[src/rtl/sdfa_sat_accumulator.sv]
// Multi-lane saturating accumulator for SDFA neuron-potential updates.
// Optional macro SDFA_ACC_SAT_CNT_EN adds a 16-bit saturating clamp-event counter (SAT_CNT).
module sdfa_sat_accumulator #(
  parameter int CAL_BIT     = 10,
  parameter int LANES       = 4,
  parameter int ACC_LEN_BIT = 8
) (
  input  logic                     CLK,
  input  logic                     RST,
  input  logic                     EN,
  input  logic                     START,
  input  logic [ACC_LEN_BIT-1:0]   ACC_LEN,
  input  logic                     IN_VALID,
  output logic                     IN_READY,
  input  logic [LANES*CAL_BIT-1:0] IN_DATA,
  output logic                     OUT_VALID,
  input  logic                     OUT_READY,
  output logic [LANES*CAL_BIT-1:0] OUT_DATA,
  output logic [LANES-1:0]         SAT_FLAG,
`ifdef SDFA_ACC_SAT_CNT_EN
  output logic [15:0]              SAT_CNT,
`endif
  output logic                     BUSY
);

  localparam logic [1:0] IDLE   = 2'd0;
  localparam logic [1:0] ACCUM  = 2'd1;
  localparam logic [1:0] OUTPUT = 2'd2;

  localparam logic [CAL_BIT-1:0] SAT_MAX = {1'b0, {(CAL_BIT-1){1'b1}}};
  localparam logic [CAL_BIT-1:0] SAT_MIN = {1'b1, {(CAL_BIT-1){1'b0}}};

  logic [1:0]             state_q, state_d;
  logic [CAL_BIT-1:0]     acc_q [LANES];
  logic [CAL_BIT-1:0]     acc_d [LANES];
  logic [CAL_BIT-1:0]     sat_sum [LANES];
  logic [LANES-1:0]       clamp;
  logic [LANES-1:0]       sat_q, sat_d;
  logic [ACC_LEN_BIT-1:0] len_q, len_d;
  logic [ACC_LEN_BIT-1:0] cnt_q, cnt_d;
  logic                   beat_fire;

  assign IN_READY  = (state_q == ACCUM) & EN;
  assign OUT_VALID = (state_q == OUTPUT);
  assign BUSY      = (state_q != IDLE);
  assign SAT_FLAG  = sat_q;
  assign beat_fire = IN_VALID & IN_READY;

  // Overflow is detected from operand and result sign bits of the wrapped sum.
  always_comb begin
    for (int i = 0; i < LANES; i++) begin
      logic [CAL_BIT-1:0] a, b, s;
      a = acc_q[i];
      b = IN_DATA[i*CAL_BIT +: CAL_BIT];
      s = a + b;
      clamp[i]   = 1'b0;
      sat_sum[i] = s;
      if (!a[CAL_BIT-1] && !b[CAL_BIT-1] && s[CAL_BIT-1]) begin
        sat_sum[i] = SAT_MAX;
        clamp[i]   = 1'b1;
      end else if (a[CAL_BIT-1] && b[CAL_BIT-1] && !s[CAL_BIT-1]) begin
        sat_sum[i] = SAT_MIN;
        clamp[i]   = 1'b1;
      end
    end
  end

  always_comb begin
    OUT_DATA = '0;
    for (int i = 0; i < LANES; i++) begin
      OUT_DATA[i*CAL_BIT +: CAL_BIT] = acc_q[i];
    end
  end

  always_comb begin
    state_d = state_q;
    len_d   = len_q;
    cnt_d   = cnt_q;
    sat_d   = sat_q;
    for (int i = 0; i < LANES; i++) begin
      acc_d[i] = acc_q[i];
    end
    unique case (state_q)
      IDLE: begin
        if (EN && START) begin
          len_d = ACC_LEN;
          cnt_d = '0;
          sat_d = '0;
          for (int i = 0; i < LANES; i++) begin
            acc_d[i] = '0;
          end
          state_d = (ACC_LEN == '0) ? OUTPUT : ACCUM;
        end
      end
      ACCUM: begin
        if (beat_fire) begin
          for (int i = 0; i < LANES; i++) begin
            acc_d[i] = sat_sum[i];
          end
          sat_d = sat_q | clamp;
          cnt_d = cnt_q + 1'b1;
          if (cnt_q == len_q - 1'b1) begin
            state_d = OUTPUT;
          end
        end
      end
      OUTPUT: begin
        if (EN && OUT_READY) begin
          state_d = IDLE;
        end
      end
      default: state_d = IDLE;
    endcase
  end

  always_ff @(posedge CLK or posedge RST) begin
    if (RST) begin
      state_q <= IDLE;
      len_q   <= '0;
      cnt_q   <= '0;
      sat_q   <= '0;
      for (int i = 0; i < LANES; i++) begin
        acc_q[i] <= '0;
      end
    end else begin
      state_q <= state_d;
      len_q   <= len_d;
      cnt_q   <= cnt_d;
      sat_q   <= sat_d;
      for (int i = 0; i < LANES; i++) begin
        acc_q[i] <= acc_d[i];
      end
    end
  end

`ifdef SDFA_ACC_SAT_CNT_EN
  logic [15:0] sat_cnt_q, sat_cnt_d;
  logic [16:0] sat_cnt_sum;

  // One increment per clamping lane per accepted beat, saturating at all-ones.
  always_comb begin
    sat_cnt_sum = {1'b0, sat_cnt_q};
    for (int i = 0; i < LANES; i++) begin
      sat_cnt_sum = sat_cnt_sum + {16'd0, clamp[i] & beat_fire};
    end
    sat_cnt_d = sat_cnt_sum[16] ? 16'hFFFF : sat_cnt_sum[15:0];
  end

  always_ff @(posedge CLK or posedge RST) begin
    if (RST) begin
      sat_cnt_q <= '0;
    end else begin
      sat_cnt_q <= sat_cnt_d;
    end
  end

  assign SAT_CNT = sat_cnt_q;
`endif

endmodule

[config.mk]
export PLATFORM = asap7
export DESIGN_NAME = sdfa_sat_accumulator
export DESIGN_NICKNAME = d
export VERILOG_FILES = /design/src/rtl/sdfa_sat_accumulator.sv
export SDC_FILE = /design/constraint.sdc
export NUM_CORES = 1
export LEC_CHECK = 0
export ABC_AREA = 0
export ABC_CLOCK_PERIOD_IN_PS = 660
export BUFFER_PORTS_ARGS = -buffer_cell BUFx2_ASAP7_75t_R
export CAP_MARGIN = 20
export CORE_MARGIN = 1.5
export CORE_UTILIZATION = 58
export CORNER = WC
export DETAILED_ROUTE_END_ITERATION = 7
export HOLD_SLACK_MARGIN = 3.0
export PLACE_DENSITY = 0.81
export SLEW_MARGIN = 30
export SYNTH_ARGS = -nofsm -noshare
export SYNTH_HDL_FRONTEND = slang
export SYNTH_SLANG_ARGS = --single-unit
export TNS_END_PERCENT = 50
[constraint.sdc]
# times in ps, capacitances in fF
create_clock -name CLK -period 660 [get_ports CLK]
set_input_delay 132 -clock CLK [delete_from_list [all_inputs] [get_ports CLK]]
set_output_delay 132 -clock CLK [all_outputs]
set_load 3 [all_outputs]
==> run summary, run 1 <==
### Status
• **outcome** finished, final reports clean

### Job
• **total of max-cap violations** 0

### Yosys
• **count of different cell masters after synthesis** 45
• **total of warnings raised by yosys** 1
• **ys flop type** DFFASRHQNx1_ASAP7_75t_R
• **Yosys top cell area share** 30.1%
• **combined area of all synthesized cells** 78.1 µm²
• **mean instance size in the synthesized netlist** 0.137 µm²
• **asr flop ratio synth** 100%
• **total of flip-flops plus latches after synthesis** 62
• **most area-consuming cells after synthesis** DFFASRHQNx1_ASAP7_75t_R, XNOR2x2_ASAP7_75t_R, AO21x1_ASAP7_75t_R, OAI21x1_ASAP7_75t_R, AND2x2_ASAP7_75t_R
• **top cell type by total area after synthesis** DFFASRHQNx1_ASAP7_75t_R
• **Post-Synthesis Cells** 571
• **post-synthesis sequential area ratio** 30.1%

### Setup path
• **CP peak stage delay** 123 ps
• **kind of cell with the highest combined delay on the critical path** compound AO/OA/AOI/OAI gates
• **largest fanout of any net on the critical path** 8
• **number of buffers and inverters on the critical path** 0
• **Crit path arrival time** 616 ps
• **cell-by-cell listing of the critical path** XNOR2x1, AND2x4, NAND2x1, OR3x1, AO32x1, AO21x1, OAI21x1, AO221x2
• **setup slack of the worst register-to-register path** 104 ps
• **depth of the worst register-to-register path** 8
• **reg-to-reg critical path startpoint** OUT_DATA[33]
• **highest-delay cell along the critical path** DFFASRHQNx1_ASAP7_75t_R
• **required time at the endpoint of the critical path** 720 ps
• **worst flop-to-flop path endpoint** OUT_DATA[30]
• **Setup CP Type** reg2reg
• **CP startpoint kind** flop
• **CP Capture Type** flop

### Placement
• **placement-stage worst setup slack** 56.7 ps
• **port buffer count** 100
• **DP Wirelength** 1280 µm
• **number of cells after detailed placement** 800
• **routability cong.** 0.559

### STA
• **post-route clock skew** 6.33 ps
• **final number of max-transition violations** 0
• **remaining max-slew budget at the tightest pin** 44.8%
• **hold violation count in the final report** 0
• **slew at the pin with the worst max-slew slack** 177 ps
• **part of the cycle the worst path needs** 84.2%
• **aggregate negative setup slack** 0 ps
• **maximum frequency from static timing analysis** 1800 MHz
• **RSZ-0062 raised after global routing** false
• **count of final setup violators** 0
• **post-layout minimum cycle time** 556 ps
• **fin worst setup slack** 104 ps

### Route
• **length of the first detailed-routing pass in iterations** 4
• **Detail Route Antenna Nets** 0
• **WL M4** 161 µm
• **detailed-route DRC error count** 0
• **via/cell ratio** 7.40
• **average detailed-routed wire length per instance** 2.02 µm
• **number of DRC markers after the initial detailed-route iteration** 178
• **post-detailed-routing wire length** 1650 µm
• **wl on M2** 592 µm
• **M3 Routed Length** 820 µm
• **total via count after detailed routing** 6,027

### Clocking
• **Resized Gates After CTS** 0
• **root cell of the clock tree** BUFx4_ASAP7_75t_R
• **total CTS buffers** 9
• **Clk Latency, worst-skew pair** 91 ps
• **number of buffers on the longest clock path** 2
• **clock tree from TritonCTS** built
• **register clock-pin slew on the reported worst setup and hold paths** 31 ps
• **H-tree depth** 3
• **number of buffers inserted by hold repair at cts** 0
• **TritonCTS Sinks** 62
• **post-CTS setup buffers** 0

### Final layout
• **commonest cells after routing, fill and taps aside** BUFx2_ASAP7_75t_R, DFFASRHQNx1_ASAP7_75t_R, TIEHIx1_ASAP7_75t_R
• **Final Instance Count excl. Fillers** 815
• **fraction of layout instances using a drive strength above 1** 44.3%
• **commonest non-fill, non-tap cell in the layout** BUFx2_ASAP7_75t_R
• **signed area change from the synthesized netlist to the final layout** 16.5%
• **final net count** 785
• **diodes inserted** 0

### Die
• **I/O pin count** 101
• **die height** 14.6 µm
• **die outline width** 14.6 µm
• **Floorplan Core Area** 131 µm²
• **standard-cell rows** 42
• **Initial Utilization** 59.6%
• **DIE AREA** 213 µm²

### Power and ir drop
• **leakage** 878 nW
• **cell area power density** 8040 nW/µm²
• **worst voltage drop across the vdd grid** 2860 µV

### Global route
• **total overflow reported by the global router** 0
• **vias in the first global route** 5,575
• **global-route wire length before repair** 2670 µm
• **global routing usage summed across all routing layers** 9.49%
• **maximum number of pins on one net before global-route repair** 45

### Hold path
• **Hold/Removal Path Class** in2async

-- sequential cells by signal, summed over array words and instances (netlist names) --
register,count
cnt_q,8
len_q,8
OUT_DATA,40
SAT_FLAG,4
state_q,2
-- area by class of cell --
class | instances | area, µm²
inverters | 63 | 3.22
flip-flops and latches | 62 | 23.5
well taps | 84 | 2.45
clock buffers | 15 | 1.76
repair buffers | 105 | 7.98
multi-input cells | 424 | 49.4
fillers | 698 | 40.0
tie cells | 62 | 2.71
-- cell usage after synthesis (8+ instances only) --
cell / n
AND3x1_ASAP7_75t_R: 18
NAND2x1_ASAP7_75t_R: 32
BUFx2_ASAP7_75t_R: 14
AO21x1_ASAP7_75t_R: 45
AND2x4_ASAP7_75t_R: 8
XOR2x2_ASAP7_75t_R: 12
XNOR2x2_ASAP7_75t_R: 31
INVx2_ASAP7_75t_R: 24
INVx1_ASAP7_75t_R: 36
OR2x2_ASAP7_75t_R: 18
MAJx2_ASAP7_75t_R: 17
OR3x1_ASAP7_75t_R: 19
AND2x2_ASAP7_75t_R: 35
XNOR2x1_ASAP7_75t_R: 10
AO221x1_ASAP7_75t_R: 19
NOR2x1_ASAP7_75t_R: 14
OA21x2_ASAP7_75t_R: 25
AO22x1_ASAP7_75t_R: 19
DFFASRHQNx1_ASAP7_75t_R: 62
AO21x2_ASAP7_75t_R: 15
OAI21x1_ASAP7_75t_R: 30
-- worst register-to-register path, stage delays in order (launching register included) --
cell	delay, ps
DFFASRHQNx1_ASAP7_75t_R	123
XNOR2x1_ASAP7_75t_R	52
AND2x4_ASAP7_75t_R	36
NAND2x1_ASAP7_75t_R	12
OR3x1_ASAP7_75t_R	47
AO32x1_ASAP7_75t_R	75
AO21x1_ASAP7_75t_R	97
OAI21x1_ASAP7_75t_R	32
AO221x2_ASAP7_75t_R	50
-- worst max-delay path by stage --
stage | endpoint | slack [ps] | from | cells after the start
3_5_place_dp | OUT_DATA[38] | 57 | IN_DATA[30] | 11
5_1_grt | OUT_DATA[38] | 87 | OUT_DATA[30] | 11
6_report | OUT_DATA[30] | 104 | OUT_DATA[33] | 8
2_1_floorplan | OUT_DATA[38] | 112 | IN_DATA[30] | 10
4_1_cts | OUT_DATA[38] | 105 | OUT_DATA[30] | 11
3_3_place_gp | OUT_DATA[38] | 67 | IN_DATA[30] | 11
-- routing by layer --
metal | share of wire, % | track usage [%]
M2 | 36 | 21.3
M7 | 0 | 0
M4 | 9.8 | 2.57
M3 | 50 | 19.1
M5 | 4.3 | 3.22
M6 | 0 | 0
-- metrics by stage --
step,instance area [µm²],hold slack [ps],util (%),total power [mW]
3_5_place_dp,89.3,86.3,68.1,0.665
3_3_place_gp,88.8,84.8,67.8,0.657
2_1_floorplan,80.8,81.6,-,0.597
4_1_cts,91.0,53.4,69.5,0.732
6_report,91.0,56.0,69.5,0.732
5_1_grt,91.0,51.6,69.5,0.761
-- logic make-up after synthesis --
family | Yosys count | synth area share, %
xor+xnor | 53 | 11.1
simple gates | 162 | 20.2
other cells | 1 | 0.0560
flops | 62 | 30.1
compound gates | 188 | 28.1
buf+inv | 84 | 6.63
fa+ha+maj | 21 | 3.90
-- report_power, final --
part | total [mW] | internal, mW | switching (mW)
combinational | 0.472 | 0.244 | 0.227
sequential | 0.193 | 0.146 | 0.0476
clock | 0.0666 | 0.0372 | 0.0294
Power figures use the tool's default switching activity.
==> run 2, diff against run 1 <==
--- a/config.mk
+++ b/config.mk
@@ -6,15 +6,15 @@
 export NUM_CORES = 1
 export LEC_CHECK = 0
 export ABC_AREA = 0
-export ABC_CLOCK_PERIOD_IN_PS = 660
+export ABC_CLOCK_PERIOD_IN_PS = 470
 export BUFFER_PORTS_ARGS = -buffer_cell BUFx2_ASAP7_75t_R
 export CAP_MARGIN = 20
 export CORE_MARGIN = 1.5
-export CORE_UTILIZATION = 58
+export CORE_UTILIZATION = 53
 export CORNER = WC
 export DETAILED_ROUTE_END_ITERATION = 7
 export HOLD_SLACK_MARGIN = 3.0
-export PLACE_DENSITY = 0.81
+export PLACE_DENSITY = 0.78
 export SLEW_MARGIN = 30
 export SYNTH_ARGS = -nofsm -noshare
 export SYNTH_HDL_FRONTEND = slang
==> constraint.sdc (replaced) <==
# times in ps, capacitances in fF
create_clock -name CLK -period 470 [get_ports CLK]
set_input_delay 94 -clock CLK [delete_from_list [all_inputs] [get_ports CLK]]
set_output_delay 94 -clock CLK [all_outputs]
set_load 3 [all_outputs]
==> run summary, run 2 (synthesis gave the netlist of run 1 again) <==
### Status
• **violated checks** negative setup slack
• **outcome** finished, violations left

### Clocking
• **Clk Latency, worst-skew pair** 92 ps
• **clock tree from TritonCTS** built
• **H-tree depth** 3
• **number of buffers inserted by hold repair at cts** 0
• **total CTS buffers** 9
• **register clock-pin slew on the reported worst setup and hold paths** 34 ps
• **TritonCTS Sinks** 62
• **number of buffers on the longest clock path** 2
• **root cell of the clock tree** BUFx4_ASAP7_75t_R

### STA
• **post-route clock skew** 6.81 ps
• **worst hold slack across all endpoints** 33.7 ps
• **hold violation count in the final report** 0
• **count of final setup violators** 44
• **slew at the pin with the worst max-slew slack** 180 ps
• **remaining max-slew budget at the tightest pin** 43.6%
• **maximum frequency from static timing analysis** 1900 MHz
• **fin worst setup slack** -55.2 ps
• **RSZ-0062 raised after global routing** true
• **final number of max-transition violations** 0
• **post-layout minimum cycle time** 525 ps
• **part of the cycle the worst path needs** 112%

### Placement
• **DP Wirelength** 1380 µm
• **total cell area at the placement stage** 97.5 µm²
• **port buffer count** 100
• **routability cong.** 0.570
• **number of cells after detailed placement** 907

### Die
• **die height** 15.1 µm
• **I/O pin count** 101
• **die outline width** 15.1 µm
• **Floorplan Core Area** 144 µm²
• **Initial Utilization** 54.4%
• **standard-cell rows** 44
• **DIE AREA** 229 µm²

### Setup path
• **CP Capture Type** flop
• **required time at the endpoint of the critical path** 534 ps
• **CP startpoint kind** flop
• **launching instance or port of the critical path** OUT_DATA[20]
• **setup slack of the worst register-to-register path** -55 ps
• **worst flop-to-flop path endpoint** OUT_DATA[28]
• **largest fanout of any net on the critical path** 2
• **Crit path arrival time** 589 ps
• **depth of the worst register-to-register path** 11
• **reg-to-reg critical path startpoint** OUT_DATA[20]
• **Setup CP Type** reg2reg

### Power and ir drop
• **cell area power density** 11,400 nW/µm²
• **total power draw** 1.16 mW
• **leakage** 1060 nW
• **worst voltage drop across the vdd grid** 2880 µV

### Hold path
• **endpoint with the worst hold slack** len_q[2]
• **Hold/Removal Path Class** in2reg
• **hold-critical path depth** 2
• **startpoint of the most critical hold path** ACC_LEN[2]

### Final layout
• **Final Instance Count excl. Fillers** 937
• **post-route standard cell area excluding fillers** 101 µm²
• **commonest non-fill, non-tap cell in the layout** BUFx2_ASAP7_75t_R
• **diodes inserted** 0
• **signed area change from the synthesized netlist to the final layout** 29.7%
• **number of filler instances in the final layout** 746
• **number of flip-flops under the largest register name** 40
• **commonest cells after routing, fill and taps aside** BUFx2_ASAP7_75t_R, DFFASRHQNx1_ASAP7_75t_R, TIEHIx1_ASAP7_75t_R
• **fraction of layout instances using a drive strength above 1** 52.8%
• **final net count** 903

### Global route
• **maximum number of pins on one net before global-route repair** 45
• **vias in the first global route** 6,211
• **global-route wire length before repair** 2870 µm
• **global routing usage summed across all routing layers** 9.44%
• **total overflow reported by the global router** 0

### Route
• **length of the first detailed-routing pass in iterations** 4
• **post-detailed-routing wire length** 1770 µm
• **detailed-route DRC error count** 0
• **via/cell ratio** 6.95
• **Detail Route Antenna Nets** 0
• **number of DRC markers after the initial detailed-route iteration** 110
• **total via count after detailed routing** 6,513
• **average detailed-routed wire length per instance** 1.89 µm

### Job
• **total of max-cap violations** 0

## run 2: changes by cell type in the layout (fill, tap and decap cells not counted), moves of 2 or more
cell                previous run  this run
BUFx5_ASAP7_75t_R              0         2
AND2x2_ASAP7_75t_R            35        30
BUFx8_ASAP7_75t_R              4         2
AO22x1_ASAP7_75t_R            19        17
AO22x2_ASAP7_75t_R             0         2
NOR2x2_ASAP7_75t_R             0         3
BUFx3_ASAP7_75t_R              2        13
BUFx6f_ASAP7_75t_R             0        10
NOR2x1_ASAP7_75t_R            14        11
AND2x4_ASAP7_75t_R             8        13
BUFx2_ASAP7_75t_R            103       197
BUFx10_ASAP7_75t_R             1         3
## run 2: per-layer routing
metal	routed length, µm	GRT usage (%)	part of all wire [%]	vias to the layer above
M5	59	2.43	3.3	0
M3	911	20.3	51	382
M4	191	3.50	11	75
M1	-	-	-	2465
M2	612	19.4	34	3591
M6	0	0	0	0
M7	0	0	0	-
## run 2: timing repair
| item | in CTS | in global routing |
|---|---|---|
| pin swaps | 41 | 17 |
| resized for setup | 14 | 5 |
| setup endpoints to repair | 43 | 46 |
| setup buffers | 8 | 6 |
| cloned | 1 | 0 |
## run 2: final cells by class
type	count	area [µm²]	share of cell area, %
repair buffers	222	17.2	17.0
tie cells	62	2.71	2.68
inverters	63	3.22	3.18
multi-input cells	425	50.2	49.5
clock inverters	1	0.0875	0.0863
well taps	88	2.57	2.53
clock buffers	14	1.88	1.86
flip-flops and latches	62	23.5	23.2
## run 2: report_power, final
group / switching [mW] / total, mW / internal, mW / leakage [nW]
combinational: 0.366 / 0.794 / 0.428 / 874
sequential: 0.0522 / 0.257 / 0.204 / 148
clock: 0.0447 / 0.104 / 0.0596 / 35.6
total: 0.462 / 1.16 / 0.692 / 1060
## run 2: how the worst max path moves through the flow
stage	slack, ps	depth (start not counted)	endpoint
2_1_floorplan	-61	11	OUT_DATA[38]
3_3_place_gp	-67	11	OUT_DATA[28]
3_5_place_dp	-74	11	OUT_DATA[28]
4_1_cts	-54	11	OUT_DATA[38]
5_1_grt	-70	11	OUT_DATA[28]
6_report	-55	11	OUT_DATA[28]
## run 2: critical path, cell delays in order, from the launching register on
cell and delay, ps:
DFFASRHQNx1_ASAP7_75t_R 97, INVx2_ASAP7_75t_R 20, AND2x4_ASAP7_75t_R 31, FAx1_ASAP7_75t_R 39, INVx1_ASAP7_75t_R 24, MAJx2_ASAP7_75t_R 46, AO221x1_ASAP7_75t_R 47, AO222x2_ASAP7_75t_R 64
AND3x1_ASAP7_75t_R 28, XNOR2x2_ASAP7_75t_R 43, AO21x1_ASAP7_75t_R 28, OA21x2_ASAP7_75t_R 31
## run 2: through the flow
stage	worst slack [ps]	utilization, %	setup TNS [ps]
5_1_grt	-69.9	70.5	-1608
4_1_cts	-54.4	70.1	-881
3_3_place_gp	-66.6	67.9	-1485
2_1_floorplan	-61.2	-	-672
6_report	-55.2	70.5	-1093
3_5_place_dp	-74.0	67.9	-1764
==> run 3, diff against run 2 <==
--- a/config.mk
+++ b/config.mk
@@ -15,7 +15,8 @@
 export DETAILED_ROUTE_END_ITERATION = 7
 export HOLD_SLACK_MARGIN = 3.0
 export PLACE_DENSITY = 0.78
-export SLEW_MARGIN = 30
+export REMOVE_ABC_BUFFERS = 1
+export SLEW_MARGIN = 25
 export SYNTH_ARGS = -nofsm -noshare
 export SYNTH_HDL_FRONTEND = slang
 export SYNTH_SLANG_ARGS = --single-unit
==> run summary, run 3 (synthesis gave the netlist of run 1 again) <==
### STA
• **remaining max-slew budget at the tightest pin** 42.2%
• **post-route clock skew** 5.73 ps
• **part of the cycle the worst path needs** 114%
• **final number of max-transition violations** 0
• **fin worst setup slack** -68.1 ps
• **count of final setup violators** 38
• **maximum frequency from static timing analysis** 1860 MHz
• **RSZ-0062 raised after global routing** true
• **post-layout minimum cycle time** 538 ps
• **hold violation count in the final report** 0
• **slew at the pin with the worst max-slew slack** 185 ps

### Final layout
• **fraction of layout instances using a drive strength above 1** 52.5%
• **commonest cells after routing, fill and taps aside** BUFx2_ASAP7_75t_R, DFFASRHQNx1_ASAP7_75t_R, TIEHIx1_ASAP7_75t_R
• **diodes inserted** 0
• **post-route standard cell area excluding fillers** 101 µm²
• **commonest non-fill, non-tap cell in the layout** BUFx2_ASAP7_75t_R
• **number of filler instances in the final layout** 756
• **final net count** 899
• **number of flip-flops under the largest register name** 40
• **signed area change from the synthesized netlist to the final layout** 29.0%

### Die
• **Initial Utilization** 54.4%
• **standard-cell rows** 44
• **DIE AREA** 229 µm²
• **die outline width** 15.1 µm
• **I/O pin count** 101
• **die height** 15.1 µm
• **Floorplan Core Area** 144 µm²

### Setup path
• **required time at the endpoint of the critical path** 532 ps
• **worst flop-to-flop path endpoint** OUT_DATA[38]
• **depth of the worst register-to-register path** 11
• **Setup CP Type** reg2reg
• **largest fanout of any net on the critical path** 2
• **setup slack of the worst register-to-register path** -68 ps
• **CP startpoint kind** flop
• **launching instance or port of the critical path** OUT_DATA[30]
• **reg-to-reg critical path startpoint** OUT_DATA[30]
• **CP Capture Type** flop
• **Crit path arrival time** 600 ps

### Global route
• **vias in the first global route** 6,035
• **global-route wire length before repair** 2870 µm
• **global routing usage summed across all routing layers** 9.52%
• **total overflow reported by the global router** 0
• **maximum number of pins on one net before global-route repair** 45

### Clocking
• **number of buffers on the longest clock path** 2
• **total CTS buffers** 9
• **root cell of the clock tree** BUFx4_ASAP7_75t_R
• **Clk Latency, worst-skew pair** 90 ps
• **register clock-pin slew on the reported worst setup and hold paths** 31 ps
• **number of buffers inserted by hold repair at cts** 0
• **clock tree from TritonCTS** built
• **TritonCTS Sinks** 62
• **H-tree depth** 3

### Route
• **Detail Route Antenna Nets** 0
• **average detailed-routed wire length per instance** 1.93 µm
• **total via count after detailed routing** 6,477
• **via/cell ratio** 6.94
• **number of DRC markers after the initial detailed-route iteration** 118
• **WL M4** 184 µm
• **detailed-route DRC error count** 0
• **M3 Routed Length** 905 µm
• **length of the first detailed-routing pass in iterations** 4
• **wl on M2** 659 µm
• **post-detailed-routing wire length** 1800 µm

### Power and ir drop
• **Comb power frac** 68.9%
• **leakage** 1050 nW
• **power share of the sequential group** 22.8%
• **cell area power density** 11,300 nW/µm²
• **clock network power share** 8.3%
• **internal power** 681 µW
• **net switching fraction of the power** 40.1%
• **P_sw** 456 µW
• **worst voltage drop across the vdd grid** 2620 µV

### Placement
• **DP Wirelength** 1390 µm
• **total cell area at the placement stage** 96.9 µm²
• **port buffer count** 100
• **placement-stage worst setup slack** -79.1 ps
• **routability cong.** 0.581

### Job
• **total of max-cap violations** 0

### Status
• **outcome** finished, violations left
• **violated checks** negative setup slack

### Hold path
• **hold-critical path depth** 2
• **Hold/Removal Path Class** in2reg
• **startpoint of the most critical hold path** ACC_LEN[0]
• **endpoint with the worst hold slack** len_q[0]

run 3: cell count changes in the layout (fill, tap and decap cells not counted), moves of 2 or more:
cell                change
BUFx2_ASAP7_75t_R       -5
BUFx3_ASAP7_75t_R       +4
BUFx10_ASAP7_75t_R      -3
BUFx8_ASAP7_75t_R       +2
run 3: worst max-delay path by stage:
stage / endpoint / slack (ps) / cells past startpoint
after global routing: OUT_DATA[38] / -81 / 11
after CTS: OUT_DATA[38] / -65 / 11
final: OUT_DATA[38] / -68 / 11
after detailed placement: OUT_DATA[38] / -79 / 11
after global placement: OUT_DATA[38] / -70 / 11
after floorplan: cnt_q[7] / -88 / 8
run 3: what timing repair did:
action	4_1_cts	5_1_grt
gates cloned	0	1
setup buffers	10	5
pin swaps	63	23
setup endpoints to repair	44	45
gates resized for setup	12	10
run 3: critical path, stage by stage (launching register included):
cell and delay (ps):
DFFASRHQNx1_ASAP7_75t_R 96, INVx2_ASAP7_75t_R 19, AND2x4_ASAP7_75t_R 32, FAx1_ASAP7_75t_R 38
INVx1_ASAP7_75t_R 25, MAJx2_ASAP7_75t_R 46, AO221x1_ASAP7_75t_R 49, AO222x2_ASAP7_75t_R 64
AND4x1_ASAP7_75t_R 29, XNOR2x2_ASAP7_75t_R 47, AND3x1_ASAP7_75t_R 38, OR3x1_ASAP7_75t_R 25
run 3: stage by stage:
stage	instances	power, mW	TNS, ps	util [%]	hold slack (ps)
after floorplan	611	0.816	-1341	-	81.6
after detailed placement	902	1.01	-1567	67.4	86.7
final	933	1.14	-1130	70.1	36.2
after CTS	927	1.12	-903	69.5	34.5
after global placement	902	1.00	-1361	67.4	85.1
after global routing	933	1.18	-1645	70.1	29.2
run 3: power groups by stage:
stage / sequential, mW / clock (mW) / combinational [mW]
floorplan: 0.266 / 0 / 0.550
CTS: 0.260 / 0.0946 / 0.770
global route: 0.265 / 0.0994 / 0.818
detailed placement: 0.263 / 0 / 0.750
finish: 0.260 / 0.0939 / 0.784
global placement: 0.263 / 0 / 0.739
run 3: routing by layer:
layer | vias up | part of all wire, % | track usage, %
M1 | 2452 | - | -
M2 | 3585 | 37 | 21.0
M3 | 389 | 50 | 19.8
M4 | 51 | 10 | 3.07
M5 | 0 | 2.8 | 2.25
M6 | 0 | 0 | 0
M7 | - | 0 | 0
run 3: final cells by class:
type,count,area [µm²],area share (%)
multi-input cells,425,50.1,49.7
flip-flops and latches,62,23.5,23.3
repair buffers,218,16.9,16.8
inverters,63,3.22,3.20
tie cells,62,2.71,2.69
well taps,88,2.57,2.55
clock buffers,15,1.76,1.75
